## config.mk

```make
export PLATFORM = asap7
export DESIGN_NAME = instr_mem_loader
export DESIGN_NICKNAME = d
export VERILOG_FILES = /design/src/rtl/instr_mem_loader.sv
export SDC_FILE = /design/constraint.sdc
export NUM_CORES = 1
export LEC_CHECK = 0
export ABC_CLOCK_PERIOD_IN_PS = 660
export BUFFER_PORTS_ARGS = -buffer_cell BUFx3_ASAP7_75t_R
export CAP_MARGIN = 10
export CORE_UTILIZATION = 30
export CORNER = WC
export CTS_CLUSTER_SIZE = 12
export DETAILED_ROUTE_END_ITERATION = 10
export PLACE_DENSITY_LB_ADDON = 0.15
export SLEW_MARGIN = 20
export SYNTH_ARGS = -nofsm -noshare
export SYNTH_HDL_FRONTEND = slang
export SYNTH_SLANG_ARGS = --single-unit
```

## constraint.sdc

```tcl
# times in ps, capacitances in fF
create_clock -name clk -period 660 [get_ports clk]
set_input_delay 132 -clock clk [delete_from_list [all_inputs] [get_ports clk]]
set_output_delay 132 -clock clk [all_outputs]
set_load 5 [all_outputs]
```

## src/rtl/instr_mem_loader.sv

```systemverilog
// Purpose: receives a byte stream, packs it little-endian into 32-bit words and writes them to instruction memory while holding the core.
// Latency: one imem_we cycle follows the edge that accepts each 4th byte; done rises the cycle after the final write (or after the checksum byte).
// Backpressure: byte_ready is high only in RECV/CHECK; optional trailing checksum byte enabled by macro LOADER_CHECKSUM_EN.
module instr_mem_loader #(
    parameter int ADDR_WIDTH = 8
) (
    input  logic                  clk,
    input  logic                  reset,
    input  logic                  start,
    input  logic [ADDR_WIDTH:0]   length,
    input  logic                  byte_valid,
    input  logic [7:0]            byte_data,
    output logic                  byte_ready,
    output logic                  imem_we,
    output logic [31:0]           imem_addr,
    output logic [31:0]           imem_wdata,
    output logic                  core_hold,
    output logic                  done,
    output logic                  err
);

    localparam logic [ADDR_WIDTH:0] LEN_MAX = {1'b1, {ADDR_WIDTH{1'b0}}};
    localparam logic [ADDR_WIDTH:0] LEN_ONE = {{ADDR_WIDTH{1'b0}}, 1'b1};

    typedef enum logic [2:0] {
        IDLE  = 3'd0,
        RECV  = 3'd1,
        WRITE = 3'd2,
`ifdef LOADER_CHECKSUM_EN
        CHECK = 3'd3,
`endif
        DONE  = 3'd4
    } state_t;

    state_t                state;
    state_t                state_nxt;
    logic [ADDR_WIDTH-1:0] word_idx;
    logic [1:0]            lane;
    logic [ADDR_WIDTH:0]   len_q;
    logic [23:0]           asm_q;
    logic                  err_q;
    logic                  len_ok;
    logic                  start_ok;
    logic                  byte_take;
    logic                  last_word;
`ifdef LOADER_CHECKSUM_EN
    logic [7:0]            csum;
`endif

    // A zero length or one larger than the memory depth is rejected up front.
    assign len_ok    = (length != '0) && (length <= LEN_MAX);
    assign start_ok  = start && ((state == IDLE) || (state == DONE));
    assign byte_take = (state == RECV) && byte_valid;
    // Index never reaches len_q, so it stays inside the memory depth.
    assign last_word = (({1'b0, word_idx} + LEN_ONE) >= len_q);

    // Core stays held during a load and after any failed load.
    assign core_hold = (state != DONE) || err_q;
    assign err       = err_q;

    // State register.
    always_ff @(posedge clk or negedge reset) begin
        if (!reset) begin
            state <= IDLE;
        end else begin
            state <= state_nxt;
        end
    end

    // Next-state decode and per-state handshake outputs.
    always_comb begin
        state_nxt  = state;
        byte_ready = 1'b0;
        imem_we    = 1'b0;
        done       = 1'b0;
        case (state)
            IDLE: begin
                if (start) begin
                    state_nxt = len_ok ? RECV : DONE;
                end
            end
            RECV: begin
                byte_ready = 1'b1;
                if (byte_valid && (lane == 2'd3)) begin
                    state_nxt = WRITE;
                end
            end
            WRITE: begin
                imem_we = 1'b1;
                if (!last_word) begin
                    state_nxt = RECV;
                end else begin
`ifdef LOADER_CHECKSUM_EN
                    state_nxt = CHECK;
`else
                    state_nxt = DONE;
`endif
                end
            end
`ifdef LOADER_CHECKSUM_EN
            CHECK: begin
                byte_ready = 1'b1;
                if (byte_valid) begin
                    state_nxt = DONE;
                end
            end
`endif
            DONE: begin
                done = 1'b1;
                if (start) begin
                    state_nxt = len_ok ? RECV : DONE;
                end
            end
            default: begin
                state_nxt = IDLE;
            end
        endcase
    end

    // Datapath: word assembly, write address/data capture, index and status.
    always_ff @(posedge clk or negedge reset) begin
        if (!reset) begin
            word_idx   <= '0;
            lane       <= 2'd0;
            len_q      <= '0;
            asm_q      <= '0;
            err_q      <= 1'b0;
            imem_addr  <= '0;
            imem_wdata <= '0;
`ifdef LOADER_CHECKSUM_EN
            csum       <= '0;
`endif
        end else begin
            if (start_ok) begin
                word_idx <= '0;
                lane     <= 2'd0;
                len_q    <= length;
                err_q    <= !len_ok;
`ifdef LOADER_CHECKSUM_EN
                csum     <= '0;
`endif
            end
            if (byte_take) begin
                lane <= lane + 2'd1;
`ifdef LOADER_CHECKSUM_EN
                csum <= csum + byte_data;
`endif
                case (lane)
                    2'd0: asm_q[7:0]   <= byte_data;
                    2'd1: asm_q[15:8]  <= byte_data;
                    2'd2: asm_q[23:16] <= byte_data;
                    default: begin
                        // Address/data only move when a complete word is ready,
                        // so they hold the last write between pulses.
                        imem_addr  <= {{(30-ADDR_WIDTH){1'b0}}, word_idx, 2'b00};
                        imem_wdata <= {byte_data, asm_q};
                    end
                endcase
            end
            if ((state == WRITE) && !last_word) begin
                word_idx <= word_idx + 1'b1;
            end
`ifdef LOADER_CHECKSUM_EN
            if ((state == CHECK) && byte_valid) begin
                err_q <= (byte_data != csum);
            end
`endif
        end
    end

endmodule

```

# Word-level counts from Yosys, hierarchy flattened
# Index checks and enable logic that the tools add are counted.
totals:
  ff_bits: 87
  in_bits: 21
  out_inout_bits: 69
classes:
  addsub: 3
  order_cmp: 2
  eq_ne: 9
  mux: 12
  bitwise_logic: 1
  reduce_logical: 21
ops:
  columns: ["operator", "n"]
  rows:
  - ["8-bit two-way mux", 2]
  - ["3-bit two-way mux", 4]
  - ["2-bit AND reduction", 5]
  - ["8-bit by 1-bit adder with 9-bit output, second input constant", 1]
  - ["9-bit >= comparator", 1]
  - ["9-bit <= comparator, second input constant", 1]
  - ["3-bit one-hot mux with 3 select lines", 1]
  - ["9-bit nonzero test", 1]
  - ["8-bit by 1-bit adder with 8-bit output, second input constant", 1]
  - ["1-bit logical AND", 5]
  - ["2-bit equality test, second input constant", 2]
  - ["2-bit two-way mux", 2]
  - ["2-bit by 1-bit != test with 1-bit output, second input constant", 2]
  - ["2-bit nonzero test", 2]
  - ["3-bit by 1-bit equality test with 1-bit output, second input constant", 1]
  - ["3-bit by 2-bit equality test with 1-bit output, second input constant", 1]
  - ["3-bit equality test, second input constant", 1]
  - ["3-bit logical NOT", 1]
  - ["1-bit two-way mux", 3]
  - ["3-bit != test, second input constant", 1]
  - ["3-bit OR reduction", 1]
  - ["2-bit by 1-bit adder with 2-bit output, second input constant", 1]
  - ["2-bit by 1-bit equality test with 1-bit output, second input constant", 1]
  - ["1-bit logical NOT", 2]
  - ["other kinds (4)", 5]

# Depth between registers and ports, before layout
# Gate-level depths: netlist of the first run.
logic_depth:
  depth_word: 5
  mapped_depth: 10

# Worst setup path before layout of the first run
# No wires, ideal clock.
synth_path:
  path_type: "flip-flop to flip-flop"
  start: "reg word_idx[1]"
  end: "reg word_idx[1]"
  t_arrival_ps: 524.0
  required_time_ps: 622.2
  setup_slack_ps: 98.2
  stages_incl_launch_ff: 11
  period_less_slack_ps: 561.8
  cell_sequence: "DFFASRHQNx1 -> BUFx6f -> OR5x1 -> BUFx6f -> OA211x2 -> AO221x1 -> OR3x1 -> OR3x1 -> AND2x4 -> AO21x1 -> OAI21x1"
synth_between:
  elab_chain_cells: 5
  word_cells_on_any_way: 7
synth_rtl:
  columns: ["item", "line_no", "text"]
  rows:
  - ["start: declaration", "37", "logic [ADDR_WIDTH-1:0] word_idx;"]
  - ["start signal: assignment", "161", "word_idx <= word_idx + 1'b1;"]
  - ["8-bit by 1-bit adder with 9-bit output", "55", "assign last_word = (({1'b0, word_idx} + LEN_ONE) >= len_q);"]
  - ["9-bit >= comparator", "55", null]
  - ["1-bit logical NOT", "160", "if ((state == WRITE) && !last_word) begin"]
  - ["1-bit logical AND", "160", null]
  - ["8-bit two-way mux / 2-bit nonzero test (equally long branches)", null, null]
# Several ways; a longest one is shown, not always the timed one.
# A chain may end at the register's enable or synchronous reset.

# Worst setup path in the final report of the first run
layout_path:
  start: "reg word_idx[4]"
  end: "reg state[0]"
layout_between:
  elab_chain_cells: 4
layout_rtl:
  columns: ["item", "line_no", "text"]
  rows:
  - ["8-bit by 1-bit adder with 9-bit output", "55", null]
  - ["9-bit >= comparator", "55", null]
  - ["3-bit two-way mux", "90", "if (!last_word) begin"]
  - ["3-bit one-hot mux with 3 select lines", "76", "case (state)"]
  - ["end signal: assignment", "66", "state <= state_nxt;"]
  - ["end: declaration", "35", "state_t state;"]
# Every way passes these cells.

==> results of run 1 <==
-- power by group --
part / internal [mW] / switching [mW] / leakage [nW] / total [mW]
Clock: 0.0328 / 0.0422 / 29.6 / 0.0750
Sequential: 0.172 / 0.0272 / 194 / 0.199
Combinational: 0.102 / 0.116 / 580 / 0.218
Total: 0.307 / 0.185 / 804 / 0.493
-- how the worst max path moves through the flow --
stage,start,end,slack (ps)
2_1_floorplan,word_idx[1],word_idx[1],98
3_5_place_dp,word_idx[4],word_idx[7],78
4_1_cts,word_idx[4],word_idx[7],73
3_3_place_gp,word_idx[4],word_idx[5],83
5_1_grt,word_idx[4],state[0],53
6_report,word_idx[4],state[0],73
-- logic make-up (layout without fill, tap and decap cells) --
family          after synthesis  after routing
other cells                   2            111
buf+inv                     109            156
flops                        87             87
xor+xnor                      6              6
compound gates              112            112
simple gates                119            119
-- cell usage in the layout, fill, tap and decap left out, types with 3 or more instances in the layout --
cell type / instances
INVx1: 61
AO21x1: 28
OAI21x1: 8
NAND2x1: 65
OR3x1: 11
TIELOx1: 24
BUFx4: 10
XOR2x2: 5
DFFASRHQNx1: 87
AND3x1: 4
BUFx2: 7
BUFx3: 67
AND2x2: 17
OR2x2: 4
OA21x2: 62
OR4x2: 3
NOR2x1: 7
TIEHIx1: 87
-- worst max-delay path, stage by stage, from the launching register on --
cell,delay (ps)
DFFASRHQNx1,99
OR5x1,124
OA211x2,72
AO221x1,57
OR3x1,49
OR3x1,53
AND2x4,44
INVx1,24
OA22x2,35
-- layout make-up --
cell class / count / area (µm²) / share of cell area (%)
tap: 106 / 3.09 / 4.06
inverter: 62 / 2.74 / 3.60
timing repair buffer: 78 / 7.35 / 9.64
multi-input combinational: 237 / 23.4 / 30.8
clock inverter: 3 / 0.306 / 0.402
sequential: 87 / 33.0 / 43.3
tie: 111 / 4.86 / 6.37
clock buffer: 13 / 1.44 / 1.89
-- metrics by stage --
step / util, % / power, mW / setup slack [ps]
floorplan: - / 0.368 / 98.2
global placement: 35.5 / 0.420 / 83.1
detailed placement: 35.5 / 0.421 / 77.7
CTS: 36.4 / 0.496 / 72.5
global route: 36.8 / 0.513 / 53.4
finish: 36.8 / 0.493 / 72.7
-- flip-flops by register name, summed over array words and instances, names as in the netlist --
name        cells
err             1
imem_addr       8
len_q           9
lane            2
imem_wdata     32
state           3
word_idx        8
asm_q          24
-- routing by layer --
metal	up-vias	track usage (%)
M7	-	0
M6	0	0
M5	0	2.51
M4	53	1.91
M3	173	9.60
M2	2276	13.6
M1	1550	-
==> flow_summary.ini, run 1 <==
[run_status]
run_status = finished, final reports clean

[sta]
final-hold-violation-count = 0
tightest_slew_ps = 224
maxSlewViolCount = 0
fin_crit_ps = 587
setup_violations = 0
whs_ps = 36.7
fin_crit_sh_pct = 89.0
timing.fmax_mhz = 1700
slew_headroom_pct = 30.1
finalClockSkew_ps = 6.09
rsz0062_at_grt = no
totalNegativeSetupSlack_ps = 0

[detailed_routing]
top_layer = M5
ant_nets = 0
wl_um = 1210
num_vias = 4052
dr.pass1.iters = 4
avgViaCountPerCell = 5.81
wl_m2_um = 534
routedWlPerCell_um = 1.73
dr_wl_m3_um = 518
dr.first_iter.drc_count = 60
m4_length_um = 95
drc = 0

[yosys]
synth-simple-area-share_pct = 17.1
synth_comb_area_leader = compound AO/OA/AOI/OAI gates
yosys_most_used_dff = DFFASRHQNx1
synth-compound-area-share_pct = 18.5
synth_cell_types = 36
synth_top_area_cell = DFFASRHQNx1
synth_xor_area_share_pct = 1.55
synth_top_area_share_pct = 52.3
yosysMostFrequentCell = DFFASRHQNx1
synth_warnings = 1
synthAdderAreaFrac_pct = 0
async_reset_ff_share_pct = 100
synth_seq_cells = 87
synth_common_cells = 87 x DFFASRHQNx1, 65 x NAND2x1, 62 x INVx1, 62 x OA21x2, 42 x BUFx2
synth_cells = 435
synth_area_leaders = DFFASRHQNx1 52%, OA21x2 10%, NAND2x1 9.0%, BUFx2 4.9%, INVx1 4.3%
synth_area_um2 = 63.1
syn_area_per_cell_um2 = 0.145
yosysSeqAreaShare_pct = 52.3

[worst_setup_path]
crit_type = reg2reg
crit_fanout = 9
timing.rr.start = word_idx[4]
timing.rr.end = state[0]
cp-end-kind = flop
r2r_slack_ps = 73
arrival_ps = 653
critPathLaunchType = flop
r2r_cells = 8
cp.required_ps = 726

[layout]
fin_cells = 697
antenna_cells = 0
fin_nets = 607
drive_above_1_share_pct = 33.3
fin_area_um2 = 76.2
area_delta_synth_final_pct = 20.8
fill_cells = 1027

[power]
powerDensity_nw_per_um2 = 6470
vdd_ir_drop_max_v = 0.00120
power_leakage_nw = 804

[placed_design]
io_buffers = 65
hpwlAfterDp_um = 884
gp_congestion = 0.538
dpl_cell_area_um2 = 73.6
dp.cells = 677

[cts]
h-tree-depth = 3
cts_resized = 0
hold_buffers = 0
cts_buffer_depth = 2
tritoncts = done
clk_pin_slew_ps = 41
cts-root-buf = BUFx4
cts_buffers = 9
cts.sinks = 87
cts_setup_buffers = 0
clk_latency_ps = 94

[die]
core_um2 = 207
die_h_um = 16.5
placementRows = 53
die-area_um2 = 272
top_level_ports = 90
start_util_pct = 30.4
die_w_um = 16.5

[global_route]
grt_pass1_vias = 3769
overflow = 0
grt_max_degree = 66
grt_usage_pct = 5.56
grt_pass1_wl_um = 1910

[worst_hold_path]
hp-class = in2async

[flow_run]
cap_violations = 0
Power figures use the tool's default switching activity.
==> run 2, diff against run 1 <==
- ABC_AREA: unset -> 1
==> run 2 against run 1 <==
Routed wire length increased by 10%. Die area up 5.4%. Setup slack got worse by 32 ps. Sequential power fell by 4%. Clock skew rose by 1.8 ps. Combinational power fell by 7%. Maximum frequency down 5.1%. Critical endpoint is now byte_ready. Largest cell class unchanged. Highest routed layer unchanged.
==> flow_summary.ini, run 2 <==
[run_status]
run_status = finished, final reports clean

[worst_setup_path]
timing.rr.end = word_idx[0]
r2r_cells = 10
arrival_ps = 487
crit_type = reg2out
critPathLaunchType = flop
cp.required_ps = 528
crit_fanout = 16
cp-end-kind = output port
r2r_slack_ps = 74
timing.rr.start = word_idx[1]

[layout]
largest_reg_flops = 32
area_delta_synth_final_pct = 19.2
fin_nets = 649
top_regs = imem_wdata: 32 flops, asm_q: 24 flops, len_q: 9 flops
top_register = imem_wdata
final_cell_mix = 87 x DFFASRHQNx1, 87 x TIEHIx1, 80 x INVx1
drive_above_1_share_pct = 18.5
fill_cells = 1116
fin_util_pct = 36.0
antenna_cells = 0

[yosys]
synth_seq_cells = 87
syn_area_per_cell_um2 = 0.139
synth_cells = 480
synth_common_cells = 87 x DFFASRHQNx1, 80 x INVx1, 71 x AO21x1
synth_top_area_share_pct = 49.3
synth_top_area_cell = DFFASRHQNx1
yosys_most_used_dff = DFFASRHQNx1
yosysMostFrequentCell = DFFASRHQNx1
synth_cell_types = 30
synth_warnings = 1
synth_area_leaders = DFFASRHQNx1 49%, AO21x1 9.3%, NOR2x1 7.1%, INVx1 5.2%, AND3x1 4.4%
synth_area_um2 = 66.9
yosysSeqAreaShare_pct = 49.3
async_reset_ff_share_pct = 100

[cts]
clk_pin_slew_ps = 44
clk_latency_ps = 98
cts_buffers = 9
cts_setup_buffers = 0
cts.sinks = 87
hold_buffers = 0
cts_resized = 0
tritoncts = done
cts-root-buf = BUFx4
cts_buffer_depth = 2
h-tree-depth = 3

[power]
intPower_mw = 0.281
power_mw = 0.473
vdd_ir_drop_max_v = 0.00148
p_sw_mw = 0.191
switching_share_pct = 40.5
powerDensity_nw_per_um2 = 5930
p_clk_share_pct = 16.4
combPwrFrac_pct = 43.0
p_seq_share_pct = 40.6
power_leakage_nw = 804

[placed_design]
hpwlAfterDp_um = 971
dp_slack_ps = 72.8
io_buffers = 65
gp_congestion = 0.539

[worst_hold_path]
hp-class = in2async

[sta]
totalNegativeSetupSlack_ps = 0
setup_violations = 0
fin_crit_ps = 619
slew_headroom_pct = 29.4
layout_setup_ws_ps = 40.9
timing.fmax_mhz = 1620
finalClockSkew_ps = 7.85
rsz0062_at_grt = no
final-hold-violation-count = 0
tightest_slew_ps = 226
fin_crit_sh_pct = 93.8
maxSlewViolCount = 0
whs_ps = 33.8

[detailed_routing]
wl_m2_um = 565
dr.first_iter.drc_count = 124
m4_length_um = 81
ant_nets = 0
drc = 0
dr.pass1.iters = 3
wl_um = 1330
routedWlPerCell_um = 1.79
dr_wl_m3_um = 626
top_layer = M5
num_vias = 4354
avgViaCountPerCell = 5.86

[die]
top_level_ports = 90
die-area_um2 = 287
core_um2 = 221
start_util_pct = 30.2
die_h_um = 16.9
die_w_um = 16.9
placementRows = 55

[global_route]
grt_usage_pct = 5.77
grt_pass1_vias = 4131
grt_max_degree = 61
grt_pass1_wl_um = 2090
overflow = 0

[flow_run]
cap_violations = 0
-- run 2: power groups by stage --
| stage | Combinational, mW | Clock, mW | Sequential, mW |
|---|---|---|---|
| floorplan | 0.161 | 0 | 0.192 |
| global placement | 0.203 | 0 | 0.196 |
| detailed placement | 0.204 | 0 | 0.196 |
| CTS | 0.205 | 0.0793 | 0.193 |
| global route | 0.214 | 0.0832 | 0.195 |
| finish | 0.203 | 0.0773 | 0.192 |
-- run 2: logic make-up after synthesis --
kind of cell / Yosys count / synth area share (%)
xor gates and xnor gates: 2 / 0.479
AOI/OAI and AO/OA: 114 / 16.6
buffers and inverters: 130 / 11.4
other: 2 / 0.131
DFF: 87 / 49.3
and+or+nand+nor: 145 / 22.1
-- run 2: metal layers --
layer  global-route usage [%]  vias to the layer above
M6                          0                        0
M2                       13.4                     2445
M7                          0                        -
M5                       1.92                        0
M1                          -                     1665
M4                       1.91                       68
M3                       11.1                      176
-- run 2: per-stage QoR --
step                      instances  area (µm²)
final                           743        79.7
after global routing            743        79.7
after CTS                       741        79.2
after detailed placement        725        77.4
after global placement          725        77.4
after floorplan                 589        71.7
-- run 2: area by class of cell --
| cell class | count | area [µm²] | share of cell area, % |
|---|---|---|---|
| Clock buffer | 11 | 1.30 | 1.63 |
| Sequential cell | 87 | 33.0 | 41.4 |
| Tap cell | 110 | 3.21 | 4.02 |
| Multi-Input combinational cell | 261 | 26.2 | 32.9 |
| Clock inverter | 5 | 0.481 | 0.603 |
| Tie cell | 111 | 4.86 | 6.09 |
| Timing Repair Buffer | 76 | 7.06 | 8.85 |
| Inverter | 82 | 3.62 | 4.53 |
-- run 2: worst max-delay path: stages, from the launching register on --
cell and delay, ps:
DFFASRHQNx1 122, INVx1 23, AND3x1 93, BUFx2 91
BUFx3 55
-- run 2: how the worst max path moves through the flow --
stage,from,end,slack [ps],depth (start not counted)
2_1_floorplan,word_idx[0],word_idx[0],176,12
3_3_place_gp,word_idx[1],word_idx[0],83,10
3_5_place_dp,word_idx[1],word_idx[0],73,10
4_1_cts,state[0],byte_ready,34,4
5_1_grt,state[0],byte_ready,16,4
6_report,state[0],byte_ready,41,4
==> run 3, diff against run 2 <==
- PLACE_DENSITY: unset -> 0.5
- PLACE_DENSITY_LB_ADDON: 0.15 -> unset
- REMOVE_ABC_BUFFERS: unset -> 1
==> run 3 against run 2 <==
Routed wire length is 2.6% lower. Via count rose by 0.44%. Utilization grew 0.31 points. Global-route usage fell by 0.11 points. Critical path depth increased by 6. Clock skew is 0.071 ps lower. Non-clock buffer count is 1 higher. Sequential power barely moved. Register-to-register slack is essentially flat. Sequential cell count stayed put. Sequential share of layout area fell by 0.35 points. Highest routed layer unchanged.
==> flow_summary.ini, run 3 (synthesized netlist as in run 2, its figures left out) <==
[run_status]
run_status = finished, final reports clean

[power]
power_leakage_nw = 817
powerDensity_nw_per_um2 = 5950
vdd_ir_drop_max_v = 0.00156
power_mw = 0.478

[detailed_routing]
ant_nets = 0
m4_length_um = 91
dr_wl_m3_um = 615
routedWlPerCell_um = 1.74
dr.first_iter.drc_count = 81
num_vias = 4373
dr.pass1.iters = 4
avgViaCountPerCell = 5.88
wl_um = 1300
drc = 0
wl_m2_um = 539

[cts]
hold_buffers = 0
cts-root-buf = BUFx4
cts_buffer_depth = 2
h-tree-depth = 3
cts_resized = 0
clk_latency_ps = 97
cts_setup_buffers = 0
tritoncts = done
clk_pin_slew_ps = 46
cts_buffers = 9
cts.sinks = 87

[worst_setup_path]
cp.required_ps = 732
critPathBufInv = 2
timing.rr.end = word_idx[0]
r2r_cells = 10
timing.rr.start = word_idx[1]
arrival_ps = 658
worstPathCellList = NOR3x2 -> NAND3x2 -> INVx1 -> AOI21x1 -> INVx1 -> NAND2x1 -> NOR2x1 -> AOI21x1 -> AOI21x1 -> AOI21x1
cp_top_family = compound AO/OA/AOI/OAI gates
crit_type = reg2reg
crit_path_start = word_idx[1]
critPathLaunchType = flop
critPathSlowestCell = DFFASRHQNx1
crit_fanout = 9
r2r_slack_ps = 73
path_common_cell = AOI21x1
crit_path_max_incr_delay_ps = 151
cp-end-kind = flop

[layout]
fin_nets = 650
final_cell_mix = 87 x DFFASRHQNx1, 87 x TIEHIx1, 80 x INVx1
antenna_cells = 0
top_register = imem_wdata
drive_above_1_share_pct = 18.6
area_delta_synth_final_pct = 20.2
largest_reg_flops = 32
top_regs = imem_wdata: 32 flops, asm_q: 24 flops, len_q: 9 flops

[sta]
final-hold-violation-count = 0
rsz0062_at_grt = no
timing.fmax_mhz = 1700
finalClockSkew_ps = 7.78
fin_crit_ps = 587
slew_headroom_pct = 42.1
whs_ps = 36.4
setup_violations = 0
totalNegativeSetupSlack_ps = 0
fin_crit_sh_pct = 88.9
tightest_slew_ps = 185
maxSlewViolCount = 0

[worst_hold_path]
hp-class = in2async

[global_route]
grt_max_degree = 66
grt_pass1_wl_um = 2080
overflow = 0
grt_usage_pct = 5.66
grt_pass1_vias = 4217

[placed_design]
hpwlAfterDp_um = 922
io_buffers = 65
gp_congestion = 0.547

[flow_run]
cap_violations = 0

[die]
core_um2 = 221
top_level_ports = 90
die_h_um = 16.9
placementRows = 55
start_util_pct = 30.2
die-area_um2 = 287
die_w_um = 16.9
run 3: cell types whose count changed in the layout (fill, tap and decap cells not counted):
cell	previous run	this run
BUFx10	1	2
BUFx12	0	1
BUFx12f	1	0
BUFx2	7	5
BUFx3	64	66
BUFx5	1	0
BUFx6f	1	3
BUFx8	1	0
CKINVDCx5p33	0	2
INVx3	1	0
INVx4	1	0
run 3: how the worst max path moves through the flow:
stage	to	slack, ps	cells past startpoint
4_1_cts	word_idx[0]	72	10
5_1_grt	word_idx[0]	45	10
3_3_place_gp	word_idx[0]	81	10
3_5_place_dp	word_idx[0]	71	10
6_report	word_idx[0]	73	10
2_1_floorplan	imem_addr[8]	88	6
run 3: through the flow:
step           utilization [%]  cell area [µm²]  std cells  worst slack, ps
3_3_place_gp              34.9             77.3        724             81.5
3_5_place_dp              34.9             77.3        724             70.7
6_report                  36.3             80.4        744             73.4
5_1_grt                   36.3             80.4        744             45.1
4_1_cts                   36.0             79.6        740             71.6
2_1_floorplan                -             67.7        541             88.1
run 3: metal layers:
layer	global-route usage, %	part of all wire (%)
M2	13.1	42
M3	10.9	47
M4	2.01	7.0
M5	1.79	3.8
M6	0	0
M7	0	0
run 3: cell type report:
class / instances / area, µm²
fillers: 1121 / 141
flip-flops and latches: 87 / 33.0
multi-input cells: 261 / 26.2
repair buffers: 77 / 7.23
tie cells: 111 / 4.86
inverters: 82 / 3.62
well taps: 110 / 3.21
clock buffers: 11 / 1.33
clock inverters: 5 / 0.962
run 3: report_power, final:
part / total [mW] / internal [mW] / switching (mW)
combinational: 0.205 / 0.0852 / 0.119
sequential: 0.192 / 0.164 / 0.0280
clock: 0.0809 / 0.0336 / 0.0472
run 3: worst register-to-register path, stage by stage, from the launching register on:
cell and delay (ps):
DFFASRHQNx1 151, NOR3x2 73, NAND3x2 61, INVx1 28, AOI21x1 29, INVx1 21, NAND2x1 23, NOR2x1 21
AOI21x1 89, AOI21x1 41, AOI21x1 25
